==> config.mk <==
export PLATFORM = ihp-sg13g2
export DESIGN_NAME = keypad_matrix_scan
export DESIGN_NICKNAME = d
export VERILOG_FILES = /design/src/rtl/keypad_pkg.sv /design/src/rtl/keypad_tick_gen.sv /design/src/rtl/keypad_matrix_scan.sv
export SDC_FILE = /design/constraint.sdc
export NUM_CORES = 1
export LEC_CHECK = 0
export BUFFER_PORTS_ARGS = -buffer_cell sg13g2_buf_2
export CAP_MARGIN = 20
export CORE_MARGIN = 24
export CORE_UTILIZATION = 50
export CTS_BUF_LIST = sg13g2_buf_4 sg13g2_buf_8
export DETAILED_ROUTE_END_ITERATION = 7
export PLACE_DENSITY = 0.71
export SLEW_MARGIN = 10
export SYNTH_ARGS = -nofsm -noshare
export SYNTH_HDL_FRONTEND = slang
export SYNTH_SLANG_ARGS = --single-unit
==> constraint.sdc <==
create_clock -name clk -period 1.3 [get_ports clk]
set_clock_uncertainty 0.05 [all_clocks]
set_input_delay 0.26 -clock clk [delete_from_list [all_inputs] [get_ports clk]]
set_output_delay 0.26 -clock clk [all_outputs]
set_load 0.005 [all_outputs]
==> src/rtl/keypad_pkg.sv <==
// Shared types and helpers for the matrix-keypad scanner: FSM state encoding,
// key-index width and the lowest-zero priority encoder used to pick the row.
package keypad_pkg;

  typedef enum logic [1:0] {
    S_IDLE,
    S_SCAN,
    S_DEBOUNCE,
    S_HELD
  } state_e;

  // Width of the binary key index for a rows x cols matrix.
  function automatic int kw(input int rows, input int cols);
    return (rows * cols > 1) ? $clog2(rows * cols) : 1;
  endfunction

  // Index of the lowest 0 bit; an all-ones input yields 0 (callers gate on "any low").
  function automatic logic [2:0] lowest_zero(input logic [7:0] v);
    lowest_zero = '0;
    for (int i = 7; i >= 0; i--) begin
      if (!v[i]) lowest_zero = 3'(i);
    end
  endfunction

endpackage

==> src/rtl/keypad_tick_gen.sv <==
// Free-running scan-tick strobe: one clk high every CLK_DIV clocks after reset.
// Shared by the scanned peripherals; reset is synchronous, active-low.
module keypad_tick_gen #(
  parameter int CLK_DIV = 50
) (
  input  logic clk,
  input  logic reset,
  output logic o_tick
);

  localparam int DW = (CLK_DIV > 1) ? $clog2(CLK_DIV) : 1;

  logic [DW-1:0] r_div;

  assign o_tick = (r_div == DW'(CLK_DIV - 1));

  always_ff @(posedge clk) begin
    if (!reset)      r_div <= '0;
    else if (o_tick) r_div <= '0;
    else             r_div <= r_div + 1'b1;
  end

endmodule

==> src/rtl/keypad_matrix_scan.sv <==
// ROWS x COLS keypad scanner: tick-paced column scan, row synchroniser, debounce,
// press/release pulses and held level. Define KEYPAD_REPEAT_EN for auto-repeat.
module keypad_matrix_scan
  import keypad_pkg::*;
#(
  parameter int ROWS         = 4,
  parameter int COLS         = 4,
  parameter int CLK_DIV      = 50,
  parameter int DEBOUNCE     = 8,
  parameter int REPEAT_DELAY = 250,
  parameter int REPEAT_RATE  = 50,
  localparam int KW          = kw(ROWS, COLS)
) (
  input  logic            clk,
  input  logic            reset,
  input  logic [ROWS-1:0] row,
  output logic [COLS-1:0] col,
  output logic [KW-1:0]   key_value,
  output logic            key_valid,
  output logic            key_release,
  output logic            key_held
);

  localparam int CW = $clog2(COLS);
  localparam int RW = $clog2(ROWS);
  localparam int DW = $clog2(DEBOUNCE + 1);

  if (ROWS < 2 || ROWS > 8 || COLS < 2 || COLS > 8 || CLK_DIV < 2 || DEBOUNCE < 1 ||
      REPEAT_DELAY < 1 || REPEAT_RATE < 1) begin : g_param_check
    $error("keypad_matrix_scan: parameter out of range");
  end

  function automatic logic [COLS-1:0] col_drive(input logic [CW-1:0] c);
    col_drive    = '1;
    col_drive[c] = 1'b0;
  endfunction

  logic            w_tick;
  logic [ROWS-1:0] r_sync1, r_sync2;
  logic [7:0]      w_rs_pad;
  logic            w_any_low;

  state_e          r_state,       r_state_n;
  logic [CW-1:0]   r_c,           r_c_n;
  logic [COLS-1:0] r_col,         r_col_n;
  logic [CW-1:0]   r_cap_col,     r_cap_col_n;
  logic [RW-1:0]   r_cap_row,     r_cap_row_n;
  logic [DW-1:0]   r_cnt,         r_cnt_n;
  logic [KW-1:0]   r_key_value,   r_key_value_n;
  logic            r_key_valid,   r_key_valid_n;
  logic            r_key_release, r_key_release_n;
  logic            r_key_held,    r_key_held_n;

`ifdef KEYPAD_REPEAT_EN
  localparam int RPT_MAX = (REPEAT_DELAY > REPEAT_RATE) ? REPEAT_DELAY : REPEAT_RATE;
  localparam int RPW     = $clog2(RPT_MAX + 1);
  logic [RPW-1:0] r_rpt,       r_rpt_n;
  logic           r_rpt_first, r_rpt_first_n;
`endif

  keypad_tick_gen #(.CLK_DIV(CLK_DIV)) u_tick (
    .clk    (clk),
    .reset  (reset),
    .o_tick (w_tick)
  );

  // Idle rows float high through the pull-ups, so the synchroniser resets to 1s.
  always_ff @(posedge clk) begin
    if (!reset) begin
      r_sync1 <= '1;
      r_sync2 <= '1;
    end else begin
      r_sync1 <= row;
      r_sync2 <= r_sync1;
    end
  end

  always_comb begin
    w_rs_pad             = '1;
    w_rs_pad[ROWS-1:0]   = r_sync2;
    w_any_low            = (r_sync2 != '1);
  end

  // NOTE: state-holding registers use non-blocking assignments so every flop
  // samples pre-edge values; the combinational block below uses blocking ones.
  always_ff @(posedge clk) begin
    if (!reset) begin
      r_state       <= S_IDLE;
      r_c           <= '0;
      r_col         <= '0;
      r_cap_col     <= '0;
      r_cap_row     <= '0;
      r_cnt         <= '0;
      r_key_value   <= '0;
      r_key_valid   <= 1'b0;
      r_key_release <= 1'b0;
      r_key_held    <= 1'b0;
`ifdef KEYPAD_REPEAT_EN
      r_rpt         <= '0;
      r_rpt_first   <= 1'b1;
`endif
    end else begin
      r_state       <= r_state_n;
      r_c           <= r_c_n;
      r_col         <= r_col_n;
      r_cap_col     <= r_cap_col_n;
      r_cap_row     <= r_cap_row_n;
      r_cnt         <= r_cnt_n;
      r_key_value   <= r_key_value_n;
      r_key_valid   <= r_key_valid_n;
      r_key_release <= r_key_release_n;
      r_key_held    <= r_key_held_n;
`ifdef KEYPAD_REPEAT_EN
      r_rpt         <= r_rpt_n;
      r_rpt_first   <= r_rpt_first_n;
`endif
    end
  end

  always_comb begin
    // NOTE: every next-value gets a default before the case so no path can
    // leave a signal unassigned and infer a latch.
    r_state_n       = r_state;
    r_c_n           = r_c;
    r_col_n         = r_col;
    r_cap_col_n     = r_cap_col;
    r_cap_row_n     = r_cap_row;
    r_cnt_n         = r_cnt;
    r_key_value_n   = r_key_value;
    r_key_valid_n   = 1'b0;
    r_key_release_n = 1'b0;
    r_key_held_n    = r_key_held;
`ifdef KEYPAD_REPEAT_EN
    r_rpt_n         = r_rpt;
    r_rpt_first_n   = r_rpt_first;
`endif

    unique case (r_state)
      S_IDLE: begin
        r_col_n = '0;
        if (w_tick && w_any_low) begin
          r_state_n = S_SCAN;
          r_c_n     = '0;
          r_col_n   = col_drive('0);
        end
      end

      S_SCAN: if (w_tick) begin
        if (w_any_low) begin
          r_cap_col_n = r_c;
          r_cap_row_n = RW'(lowest_zero(w_rs_pad));
          r_cnt_n     = DW'(1);
          r_state_n   = S_DEBOUNCE;
        end else if (r_c == CW'(COLS - 1)) begin
          r_state_n = S_IDLE;
          r_col_n   = '0;
        end else begin
          r_c_n   = r_c + 1'b1;
          r_col_n = col_drive(r_c_n);
        end
      end

      S_DEBOUNCE: if (w_tick) begin
        if (!r_sync2[r_cap_row]) begin
          // The capture tick already counted one low sample.
          if (int'(r_cnt) + 1 >= DEBOUNCE) begin
            r_key_value_n = KW'(int'(r_cap_col) * ROWS + int'(r_cap_row));
            r_key_valid_n = 1'b1;
            r_key_held_n  = 1'b1;
            r_cnt_n       = '0;
            r_state_n     = S_HELD;
`ifdef KEYPAD_REPEAT_EN
            r_rpt_n       = '0;
            r_rpt_first_n = 1'b1;
`endif
          end else begin
            r_cnt_n = r_cnt + 1'b1;
          end
        end else begin
          r_state_n = S_IDLE;
          r_col_n   = '0;
        end
      end

      S_HELD: if (w_tick) begin
        if (r_sync2[r_cap_row] && (int'(r_cnt) + 1 >= DEBOUNCE)) begin
          r_key_release_n = 1'b1;
          r_key_held_n    = 1'b0;
          r_cnt_n         = '0;
          r_state_n       = S_IDLE;
          r_col_n         = '0;
`ifdef KEYPAD_REPEAT_EN
          r_rpt_n         = '0;
          r_rpt_first_n   = 1'b1;
`endif
        end else begin
          r_cnt_n = r_sync2[r_cap_row] ? r_cnt + 1'b1 : '0;
`ifdef KEYPAD_REPEAT_EN
          if (int'(r_rpt) + 1 >= (r_rpt_first ? REPEAT_DELAY : REPEAT_RATE)) begin
            r_key_valid_n = 1'b1;
            r_rpt_n       = '0;
            r_rpt_first_n = 1'b0;
          end else begin
            r_rpt_n = r_rpt + 1'b1;
          end
`endif
        end
      end

      default: r_state_n = S_IDLE;
    endcase
  end

  assign col         = r_col;
  assign key_value   = r_key_value;
  assign key_valid   = r_key_valid;
  assign key_release = r_key_release;
  assign key_held    = r_key_held;

endmodule
# [After elaboration in Yosys (flattened, before gate mapping)]
# Cells that the tools add are included.
# W data, S select, Z words.
[totals] mem_bits_rw=0 latch_bits=0 rom_bits=0 inputBits=6 out_inout_bits=11 regBits=37 elab_cells=112 n_memories=0
[op_classes] n_bitwise=5 shifts=0 muxes=49 div=0 n_eq_ne=19 n_addsub=5 n_lt_le_gt_ge=4 n_mul=0 reduce_logical=17
[op_table] op="$mux W4" n=16
[op_table] op="$mux W2" n=17
[op_table] op="$ne A2 B2 Y1 const B" n=11
[op_table] op="$reduce_and A6 Y1" n=3
[op_table] op="$pmux W4 S4" n=1
[op_table] op="$pmux W4 S3" n=1
[op_table] op="$mux W1" n=9
[op_table] op="$pmux W2 S4" n=1
[op_table] op="$reduce_and A7 Y1" n=1
[op_table] op="$add A6 B1 Y6 const B" n=1
[op_table] op="$eq A2 B2 Y1 const B" n=3
[op_table] op="$eq A6 B6 Y1 const B" n=1
[op_table] op="$lt A2 B3 Y1 const B" n=2
[op_table] op="$ne A3 B3 Y1 const B" n=2
[op_table] op="$reduce_and A3 Y1" n=2
[op_table] op="$add A4 B1 Y5 const B" n=1
[op_table] op="$ge A5 B4 Y1 const B" n=1
[op_table] op="$reduce_and A5 Y1" n=1
[op_table] op="$add A4 B1 Y4 const B" n=1
[op_table] op="$add A4 B2 Y4" n=1
[op_table] op="$ne A4 B4 Y1 const B" n=1
[op_table] op="$not A1 Y1" n=4
[op_table] op="$not A4 Y4" n=1
[op_table] op="$pmux W2 S2" n=1
[op_table] op="other kinds (13)" n=16

# [Longest topological paths before layout]
# Gate-level depths: netlist of run 1.
[logic_depth] word_depth=10 mapped_depth=6 mapped_depth_nobuf=5

# [Modules after synthesis]
# Synthesis of run 1 repeated with hierarchy kept, for this count alone.
[hier_totals] cells_unflattened=180 area_unflattened_um2=3149.8
[by_module_without_submodules] mod="keypad_matrix_scan" cells_each=151 n_inst=1 area_each_um2=2618.1 seq_area_each_um2=1469.7
[by_module_without_submodules] mod="keypad_tick_gen" cells_each=29 n_inst=1 area_each_um2=531.6 seq_area_each_um2=293.9

# [Worst setup path before layout of run 1]
# No wires, ideal clock.
[synth_timing] kind="register -> register" startpoint="register u_tick.r_div[4]" endpoint="register r_col[1] (netlist: col[1])" n_path_buf=1 synth_period_minus_slack_ns=1.191 arrival_ns=1.019 path_slack_ns=0.109 setup_ns=0.122 required_time_ns=1.128 path_stages_with_launch=7 path_cell_list="dfrbpq_1 -> nor2b_2 -> and3_1 -> buf_8 -> a21oi_2 -> o21ai_1 -> mux2_1"
[synth_via] elab_chain_cells=4 word_cells_on_any_way=8 cone_classes="eq/ne: 4; mux: 2; reduce/logical: 2"
[synth_rtl] item="start: declaration" line_no="keypad_tick_gen.sv:13" text="logic [DW-1:0] r_div;"
[synth_rtl] item="start signal: assignment" line_no="keypad_tick_gen.sv:20" text="else r_div <= r_div + 1'b1;"
[synth_rtl] item="$eq A6 B6 Y1 (*)" line_no="keypad_tick_gen.sv:15" text="assign o_tick = (r_div == DW'(CLK_DIV - 1));"
[synth_rtl] item="$logic_and A1 B1 Y1" line_no="keypad_matrix_scan.sv:141" text="if (w_tick && w_any_low) begin"
[synth_rtl] item="$mux W4" line_no="keypad_matrix_scan.sv:141"
[synth_rtl] item="$pmux W4 S4" line_no="keypad_matrix_scan.sv:138" text="unique case (r_state)"
[synth_rtl] item="end signal: assignment" line_no="keypad_matrix_scan.sv:105" text="r_col <= r_col_n;"
[synth_rtl] item="end: declaration" line_no="keypad_matrix_scan.sv:45" text="logic [COLS-1:0] r_col, r_col_n;"
# Mark *: on every way between the ends. The rest lies on a longest branch, timed or not.
# A chain may end at the register's enable or synchronous reset.

# [Final worst setup path of run 1]
[layout_timing] startpoint="register r_cap_row[0]" endpoint="register r_key_held (netlist: key_held)"
[layout_via] elab_chain_cells=5 word_cells_on_any_way=6 cone_classes="eq/ne: 2; mux: 2; reduce/logical: 2"
[layout_rtl] item="start: declaration" line_no="keypad_matrix_scan.sv:47" text="logic [RW-1:0] r_cap_row, r_cap_row_n;"
[layout_rtl] item="start signal: assignment" line_no="keypad_matrix_scan.sv:107" text="r_cap_row <= r_cap_row_n;"
[layout_rtl] item="$bmux W1 S2 (*)" line_no="keypad_matrix_scan.sv:164, keypad_matrix_scan.sv:186"
[layout_rtl] item="$mux W1 (implied by the code) (*)" line_no="keypad_matrix_scan.sv:164, keypad_matrix_scan.sv:186"
[layout_rtl] item="$logic_and A1 B1 Y1" line_no="keypad_matrix_scan.sv:186" text="if (r_sync2[r_cap_row] && (int'(r_cnt) + 1 >= DEBOUNCE)) begin"
[layout_rtl] item="$ne A2 B2 Y1 (no line)"
[layout_rtl] item="$reduce_and A6 Y1 (no line) (*)"
[layout_rtl] item="end signal: assignment" line_no="keypad_matrix_scan.sv:112" text="r_key_held <= r_key_held_n;"
[layout_rtl] item="end: declaration" line_no="keypad_matrix_scan.sv:52" text="logic r_key_held, r_key_held_n;"
# Mark *: on every way between the ends. The rest lies on a longest branch, timed or not. The select of a mux whose other input is x is not followed.

==> results of run 1 <==
worst reg2reg max path, stage delays in order, from the launching register on:
cell and delay (ns):
dfrbpq_2 0.21, mux4_1 0.29, buf_2 0.14, buf_1 0.09, nor3_1 0.16, o21ai_1 0.09
a21oi_1 0.07
synthesized netlist by cell type, types with 2 or more instances:
cell,number,area (um2)
nor2_1,14,101.6
nand4_1,5,54.43
nand3_1,7,63.50
and2_1,9,81.65
o21ai_1,11,99.79
xor2_1,4,58.06
inv_1,8,43.55
xnor2_1,3,43.55
and4_1,2,29.03
a21o_1,2,25.40
mux2_1,7,127.0
a21oi_1,16,145.2
nand2b_1,15,136.1
buf_1,4,29.03
and3_1,5,63.50
nand3b_1,2,25.40
nor2b_2,3,38.10
nor3_1,3,27.22
dfrbpq_1,36,1764
nor2b_1,3,27.22
nand2_1,17,123.4
a221oi_1,2,29.03
through the flow:
step / total power, mW / util (%) / area (um2) / hold slack [ns] / setup slack [ns]
after floorplan: 1.573 / - / 3540 / 0.2026 / 0.1090
after global placement: 1.593 / 61.31 / 3738 / 0.2077 / 0.07171
after detailed placement: 1.595 / 61.31 / 3738 / 0.2121 / 0.01957
after CTS: 2.107 / 63.81 / 3890 / 0.1389 / 0.005216
after global routing: 2.162 / 64.29 / 3919 / 0.1297 / -0.01311
final: 2.090 / 64.29 / 3919 / 0.1506 / 0.07655
final timing paths:
kind	slack (ns)	endpoint	depth (start not counted)	start
max	0.08	key_held$_SDFFE_PN0P_	6	r_cap_row[0]$_SDFFE_PN0P_
min	0.15	r_sync1[1]$_SDFF_PN1_	2	row[1]
max reg2reg	0.08	key_held$_SDFFE_PN0P_	6	r_cap_row[0]$_SDFFE_PN0P_
min reg2reg	0.22	r_sync2[1]$_SDFF_PN1_	1	r_sync1[1]$_SDFF_PN1_
sequential cells by signal (all words and copies together), names as in the netlist:
register / flops
col: 4
r_state: 2
key_valid: 1
key_held: 1
key_value: 4
r_sync2: 4
r_cnt: 3
r_c: 2
r_cap_col: 2
r_cap_row: 2
u_tick.r_div: 6
r_sync1: 4
key_release: 1
what timing repair did:
item | CTS | global route
endpoints found under the setup margin | 0 | 17
setup buffers | 0 | 2
resized for setup | 0 | 6
endpoints found under the hold margin | 0 | 0
cells by family (layout without fill, tap and decap cells):
kind of cell	count (synthesis)	after routing	share of synthesized area, %
flip-flops	36	36	53.67
buffers and inverters	15	56	3.644
other	1	36	0.2209
multiplexers	8	8	5.025
AND/OR/NAND/NOR	88	88	24.79
AO/OA/AOI/OAI	32	32	9.553
XOR/XNOR	7	7	3.092
routing by layer:
layer / GRT usage (%) / wire length, um
Metal3: 6.891 / 2225
Metal4: 0.05705 / 196
Metal2: 11.81 / 2732
Metal5: 0 / 2
area by class of cell:
type | instances | area share [%]
Timing Repair Buffer | 35 | 7.593
Tie cell | 36 | 6.667
Clock buffer | 9 | 3.333
Multi-Input combinational cell | 135 | 35.60
Inverter | 8 | 1.111
Clock inverter | 4 | 0.5556
Sequential cell | 36 | 45.14
where the power goes:
group	internal, mW	switching [mW]	total, mW
combinational	0.0295	0.0438	0.0733
clock	0.262	0.246	0.508
sequential	1.50	0.0103	1.51
total	1.79	0.300	2.09
==> metrics.cfg, run 1 <==
[finish]
final_common_cell=tiehi
antenna_cells=0
syn2layout_area_growth_pct=19.27
layout.cells.non_filler=263
drive_gt1_share_pct=14.83
multi_input_area_um2=1395
seq_area_um2=1769
layout_common_cells=tiehi, dfrbpq_1, buf_2
layout.nets=267
fillCellCount=326

[cts]
cts_tree=built
cts-buffers-inserted=9
clock_latency_ns=0.22
clk_pin_slew_ns=0.04
htree_levels=3
ctsHoldBuffers=0
cts.sinks=36
cts_buffer_depth=2
cts-root-buf=buf_4

[die]
start_util_pct=53.90
die_x_um=129.1
die_h_um=129.1
dieArea_um2=16660
core-area_um2=6096
well_tap_count=0
rows=20
io_pins=17

[routing]
first_pass_iters=4
drcViolationCount=0
vias=1437
ant_nets=0
wirelength_mm=5.156
vias_per_cell=5.464
drtIter0Drc=92
avgRoutedWirePerCell_um=19.60

[pwr]
power_density_nw_per_um2=533.2
ir_worst_vdd_mv=10.26
power_leakage_nw=149.5

[critical_path]
crit_path_start_kind=flip-flop
worstPathCellList=mux4_1 > buf_2 > buf_1 > nor3_1 > o21ai_1 > a21oi_1
required_ns=1.34
critPathArrivalTime_ns=1.27
cp_max_fo=7
cp_slowest_stage_delay_ns=0.29
critical_path_class=flip-flop to flip-flop
cp_top_family=multiplexers
endpoint_kind=flip-flop
crit_slowest_cell=mux4_1
cp_num_buf_inv=2

[placement]
placed_cells=248
place_congestion=0.4735
dpl.hpwl_mm=3.938
portBuffers=16

[flow_run]
maxCapViolCount=0

[sta]
setup_viol=0
tns_ns=0
max_freq_mhz=817.4
period_minus_slack_ns=1.223
drv_fanout=0
finalHoldViolations=0
timing.final.crit_share_pct=94.11
slew_headroom_pct=92.08
slew_violations=0
worst_pin_slew_ns=0.1985

[outcome]
status=finished, final reports clean

[synth]
yosysWarningCount=1
synth_area_per_cell_um2=17.57
ys_seq_area_share_pct=53.67
synth_top_flop_cell=dfrbpq_1
synth_cells=187
yosys.cell_types.count=31
synth.cell_area_um2=3286
ys_ff_latch=36

[global_routing]
grt-ovfl-total=0
grtUsageTotal_pct=4.541
grt_pass1_vias=1437
grt_max_degree=9
grt_pass1_wl_mm=8.244
antenna_found_initial=0

[worst_hold_path]
hold_path.class=input pin to flip-flop

Power figures use the tool's default switching activity.
==> run 2: changes to the inputs <==
- CORE_UTILIZATION: 50 -> 55
- GPL_TIMING_DRIVEN: not set -> 0
- MAX_ROUTING_LAYER: not set -> Metal4
- PLACE_DENSITY: 0.71 -> 0.77
==> run 2 against run 1 <==
Effect of this change:
- highest routed layer is now Metal4
- largest cell class unchanged
- hold slack worse by 0.0048 ns
- first-iteration DRC count is 59% higher
- critical path depth is 1 higher
- combinational power is 10% higher
- design area is 2.3% higher
- flip-flop and latch count stayed put
- sequential power hardly changed
- sequential share of layout area is 0.89 points lower
==> metrics.cfg, run 2 (same netlist as run 1, synthesis figures left out) <==
[outcome]
status=finished, final reports clean  ; unchanged

[die]
dieArea_um2=15700  ; was 16660 um2
rows=19  ; was 20
start_util_pct=59.20  ; was 53.90%
io_pins=17  ; unchanged
die_x_um=125.3  ; was 129.1 um
die_h_um=125.3  ; was 129.1 um
well_tap_count=0  ; unchanged
core-area_um2=5550  ; was 6096 um2

[routing]
drtIter0Drc=146  ; was 92
wirelength_mm=5.786  ; was 5.156 mm
avgRoutedWirePerCell_um=21.75  ; was 19.60 um
vias=1488  ; was 1437
drcViolationCount=0  ; unchanged
first_pass_iters=4  ; unchanged
ant_nets=0  ; unchanged
vias_per_cell=5.594  ; was 5.464

[pwr]
ir_worst_vdd_mv=4.310  ; was 10.26 mV
power_density_nw_per_um2=527.5  ; was 533.2 nW/um2
total_power_mw=2.115  ; was 2.090 mW
power_leakage_nw=119.6  ; was 149.5 nW

[sta]
max_freq_mhz=798.6  ; was 817.4 MHz
finalHoldViolations=0  ; unchanged
period_minus_slack_ns=1.252  ; was 1.223 ns
slew_headroom_pct=89.33  ; was 92.08%
layout_setup_ws_ns=0.04777  ; was 0.07655 ns
slew_violations=0  ; unchanged
timing.final.crit_share_pct=96.33  ; was 94.11%
setup_viol=0  ; unchanged
worst_pin_slew_ns=0.2676  ; was 0.1985 ns
drv_fanout=0  ; unchanged

[cts]
cts_buffer_depth=2  ; unchanged
clock_latency_ns=0.22  ; about the same
cts-root-buf=buf_4  ; unchanged
cts-buffers-inserted=9  ; unchanged
ctsHoldBuffers=0  ; unchanged
htree_levels=3  ; unchanged
clk_pin_slew_ns=0.04  ; about the same
cts_tree=built  ; unchanged
cts.sinks=36  ; unchanged

[critical_path]
cp_max_fo=8  ; was 7
critical_path_class=flip-flop to flip-flop  ; unchanged
required_ns=1.33  ; was 1.34 ns
r2r_cells=7  ; was 6
critPathArrivalTime_ns=1.28  ; was 1.27 ns
crit_path_start_kind=flip-flop  ; unchanged
endpoint_kind=flip-flop  ; unchanged

[global_routing]
grt_max_degree=9  ; unchanged
grt-ovfl-total=0  ; unchanged
antenna_found_initial=0  ; unchanged
grtUsageTotal_pct=7.287  ; was 4.541%
grt_pass1_vias=1485  ; was 1437
grt_pass1_wl_mm=9.000  ; was 8.244 mm

[finish]
syn2layout_area_growth_pct=22.03  ; was 19.27%
top_register=u_tick.r_div  ; unchanged
drive_gt1_share_pct=18.05  ; was 14.83%
fin_area_um2=4010  ; was 3919 um2
layout_common_cells=tiehi, dfrbpq_1, buf_2  ; unchanged
antenna_cells=0  ; unchanged
layout.nets=270  ; was 267
final_common_cell=tiehi  ; unchanged
largest_register_ffs=6  ; unchanged
layout.cells.non_filler=266  ; was 263

[placement]
place_congestion=0.6166  ; was 0.4735
portBuffers=16  ; unchanged
preCtsSetupSlack_ns=-0.1926  ; was 0.01957 ns
dpl_cell_area_um2=3729  ; was 3738 um2
placed_cells=244  ; was 248
dpl.hpwl_mm=4.047  ; was 3.938 mm

[worst_hold_path]
hold-path-cell-count=2  ; unchanged
hold_path.class=input pin to flip-flop  ; unchanged

[flow_run]
maxCapViolCount=0  ; unchanged

==> run 2: cell count changes in the layout (fill, tap and decap cells not counted), moves of 2 or more <==
| cell | change |
|---|---|
| buf_8 | +3 |
| dfrbpq_1 | -3 |
| dfrbpq_2 | +3 |
| nor2_1 | -2 |
| nor2_2 | +2 |
==> run 2: what timing repair did <==
| item | 4_1_cts | 5_1_grt |
|---|---|---|
| resized for setup | 1 | 12 |
| setup endpoints to repair | 14 | 14 |
| gates cloned | 0 | 0 |
| setup buffers | 6 | 3 |
| pin swaps | 5 | 4 |
==> run 2: worst paths after layout <==
check | start | endpoint | slack [ns]
setup / recovery | r_cap_row[0]$_SDFFE_PN0P_ | r_cnt[0]$_SDFFE_PN0P_ | 0.05
hold / removal | row[2] | r_sync1[2]$_SDFF_PN1_ | 0.15
setup reg to reg | r_cap_row[0]$_SDFFE_PN0P_ | r_cnt[0]$_SDFFE_PN0P_ | 0.05
hold reg to reg | r_sync1[1]$_SDFF_PN1_ | r_sync2[1]$_SDFF_PN1_ | 0.21
==> run 2: power breakdown <==
part | internal [mW] | switching, mW | total, mW
clock network | 0.263 | 0.263 | 0.526
registers | 1.50 | 0.00988 | 1.51
logic | 0.0323 | 0.0482 | 0.0806
total | 1.79 | 0.321 | 2.12
==> run 2: critical path, cell delays in order (launching register included) <==
cell	delay, ns
dfrbpq_2	0.21
mux4_1	0.25
buf_4	0.10
buf_8	0.08
nor2_2	0.05
o21ai_1	0.13
buf_1	0.10
a221oi_1	0.14
==> run 2: final cells by class <==
| cell class | count | area, um2 |
|---|---|---|
| plain buffers | 7 | 76.20 |
| clock buffers | 9 | 130.6 |
| flip-flops and latches | 36 | 1774 |
| multi-input cells | 135 | 1408 |
| fillers | 247 | 1540 |
| clock inverters | 4 | 21.77 |
| repair buffers | 31 | 293.9 |
| inverters | 8 | 43.55 |
| tie cells | 36 | 261.3 |
==> run 2: metrics by stage <==
step | hold WS (ns) | util, % | TNS, ns
floorplan | 0.2026 | - | 0
global placement | 0.2041 | 66.39 | -0.2656
detailed placement | 0.2093 | 67.18 | -1.011
CTS | 0.1375 | 71.13 | 0
global route | 0.1219 | 72.25 | -0.03764
finish | 0.1458 | 72.25 | 0
==> run 2: routing by layer <==
metal   vias up  part of all wire [%]  wire, um  track usage, %
Metal5        -                     0         0               -
Metal4        0                   7.2       417         0.08870
Metal3       69                    40      2324           7.738
Metal2      636                    53      3045           13.90
Metal1      783                     -         -               -
==> run 3: changes to the inputs <==
- clock period: 1.3 -> 1.6 ns (I/O delays scaled with it)
==> run 3 against run 2 <==
Effect of this change:
- global-route usage fell by 0.31 points
- total power fell by 19%
- highest routed layer unchanged
- register-to-register slack improved by 0.14 ns
- sequential power fell by 19%
- cell count fell by 3.0%
- first-iteration DRC count fell by 34%
==> metrics.cfg, run 3 (same netlist as run 1, synthesis figures left out) <==
[outcome]
status=finished, final reports clean  ; unchanged

[worst_hold_path]
hold_path.class=input pin to flip-flop  ; unchanged

[sta]
finalHoldViolations=0  ; unchanged
worst_pin_slew_ns=0.2927  ; was 0.2676 ns
rsz0062_at_grt=false
timing.final.crit_share_pct=88.25  ; was 96.33%
setup_viol=0  ; unchanged
drv_fanout=0  ; unchanged
slew_headroom_pct=88.33  ; was 89.33%
layout_setup_ws_ns=0.1881  ; was 0.04777 ns
slew_violations=0  ; unchanged
period_minus_slack_ns=1.412  ; was 1.252 ns
max_freq_mhz=708.2  ; was 798.6 MHz
tns_ns=0  ; unchanged

[global_routing]
grt_pass1_vias=1461  ; was 1485
grt_pass1_wl_mm=8.647  ; was 9.000 mm
antenna_found_initial=0  ; unchanged
grt-ovfl-total=0  ; unchanged
grtUsageTotal_pct=6.974  ; was 7.287%
grt_max_degree=9  ; unchanged

[finish]
top_register=u_tick.r_div  ; unchanged
syn2layout_area_growth_pct=18.83  ; was 22.03%
layout.cells.non_filler=258  ; was 266
fin_area_um2=3905  ; was 4010 um2
layout_common_cells=dfrbpq_1, tiehi, nand2_1, buf_2, a21oi_1  ; was tiehi, dfrbpq_1, buf_2
drive_gt1_share_pct=13.18  ; was 18.05%
antenna_cells=0  ; unchanged
layout.nets=262  ; was 270
largest_register_ffs=6  ; unchanged

[cts]
htree_levels=3  ; unchanged
clk_pin_slew_ns=0.04  ; about the same
cts_buffer_depth=2  ; unchanged
cts-root-buf=buf_4  ; unchanged
cts.sinks=36  ; unchanged
cts-buffers-inserted=9  ; unchanged
clock_latency_ns=0.22  ; about the same
ctsHoldBuffers=0  ; unchanged
cts_tree=built  ; unchanged

[pwr]
power_density_nw_per_um2=437.3  ; was 527.5 nW/um2
sw_frac_of_total_pct=14.91  ; was 15.19%
ir_worst_vdd_mv=4.497  ; was 4.310 mV
total_power_mw=1.708  ; was 2.115 mW
power_leakage_nw=124.1  ; was 119.6 nW
p_seq_share_pct=71.7  ; was 71.3%
p_int_mw=1.453  ; was 1.794 mW
p_clk_share_pct=24.8  ; was 24.9%
p_sw_mw=0.2546  ; was 0.3214 mW
combinationalPowerShare_pct=3.6  ; was 3.8%

[critical_path]
required_ns=1.64  ; was 1.33 ns
endpoint_kind=flip-flop  ; unchanged
critical_path_class=flip-flop to flip-flop  ; unchanged
critPathArrivalTime_ns=1.45  ; was 1.28 ns
cp_num_buf_inv=2  ; was 3
cp_max_fo=8  ; unchanged
crit_slowest_cell=mux4_1  ; unchanged
cp_top_family=compound AO/OA/AOI/OAI gates  ; was buffers and inverters
worstPathCellList=mux4_1 > buf_4 > buf_1 > nor2_1 > o21ai_1 > o21ai_1 > a21oi_1  ; was mux4_1 > buf_4 > buf_8 > nor2_2 > o21ai_1 > buf_1 > a221oi_1
crit_path_start_kind=flip-flop  ; unchanged
cp_slowest_stage_delay_ns=0.26  ; was 0.25 ns
crit_top_cell=o21ai_1

[flow_run]
maxCapViolCount=0  ; unchanged

[placement]
dpl.hpwl_mm=4.047  ; unchanged
placed_cells=244  ; unchanged
portBuffers=16  ; unchanged
dpl_cell_area_um2=3729  ; unchanged
place_congestion=0.6166  ; unchanged
preCtsSetupSlack_ns=0.1074  ; was -0.1926 ns

[routing]
drtIter0Drc=97  ; was 146
vias_per_cell=5.574  ; was 5.594
drcViolationCount=0  ; unchanged
first_pass_iters=4  ; unchanged
vias=1438  ; was 1488
wirelength_mm=5.424  ; was 5.786 mm
ant_nets=0  ; unchanged
avgRoutedWirePerCell_um=21.02  ; was 21.75 um

[die]
die_x_um=125.3  ; unchanged
core-area_um2=5550  ; unchanged
dieArea_um2=15700  ; unchanged
start_util_pct=59.20  ; unchanged
io_pins=17  ; unchanged
rows=19  ; unchanged
die_h_um=125.3  ; unchanged
well_tap_count=0  ; unchanged

[run 3: final timing paths]
check,startpoint,cells past startpoint,slack (ns),to
hold / removal,row[2],2,0.21,r_sync1[2]$_SDFF_PN1_
setup / recovery,r_cap_row[0]$_SDFFE_PN0P_,7,0.19,r_cnt[2]$_SDFFE_PN0P_
hold reg to reg,r_sync1[1]$_SDFF_PN1_,1,0.22,r_sync2[1]$_SDFF_PN1_
setup reg to reg,r_cap_row[0]$_SDFFE_PN0P_,7,0.19,r_cnt[2]$_SDFFE_PN0P_
[run 3: layout make-up]
| cell class | count | area [um2] |
|---|---|---|
| clock buffer | 9 | 130.6 |
| sequential | 36 | 1764 |
| fill | 256 | 1646 |
| inverter | 8 | 43.55 |
| clock inverter | 4 | 21.77 |
| timing repair buffer | 23 | 212.3 |
| multi-input combinational | 135 | 1395 |
| buffer | 7 | 76.20 |
| tie | 36 | 261.3 |
[run 3: per-stage QoR]
step / hold WS (ns) / utilization [%]
detailed placement: 0.2093 / 67.18
global placement: 0.2041 / 66.39
global route: 0.1820 / 70.35
finish: 0.2070 / 70.35
floorplan: 0.2026 / -
CTS: 0.1975 / 69.92
[run 3: what timing repair did]
action	in CTS	in global routing
setup buffers	0	1
setup endpoints to repair	0	4
resized for setup	0	0
[run 3: power by group through the flow]
stage	clock network [mW]	logic (mW)	registers, mW
after floorplan	0	0.0416	1.24
after global placement	0	0.0549	1.24
after detailed placement	0	0.0582	1.24
after CTS	0.435	0.0588	1.22
after global routing	0.482	0.0687	1.22
final	0.423	0.0610	1.22
[run 3: per-layer routing]
| metal | vias to the layer above | routed length (um) | GRT usage (%) |
|---|---|---|---|
| Metal1 | 767 | - | - |
| Metal2 | 619 | 2913 | 12.98 |
| Metal3 | 52 | 2233 | 7.534 |
| Metal4 | 0 | 278 | 0.2365 |
| Metal5 | - | 0 | - |
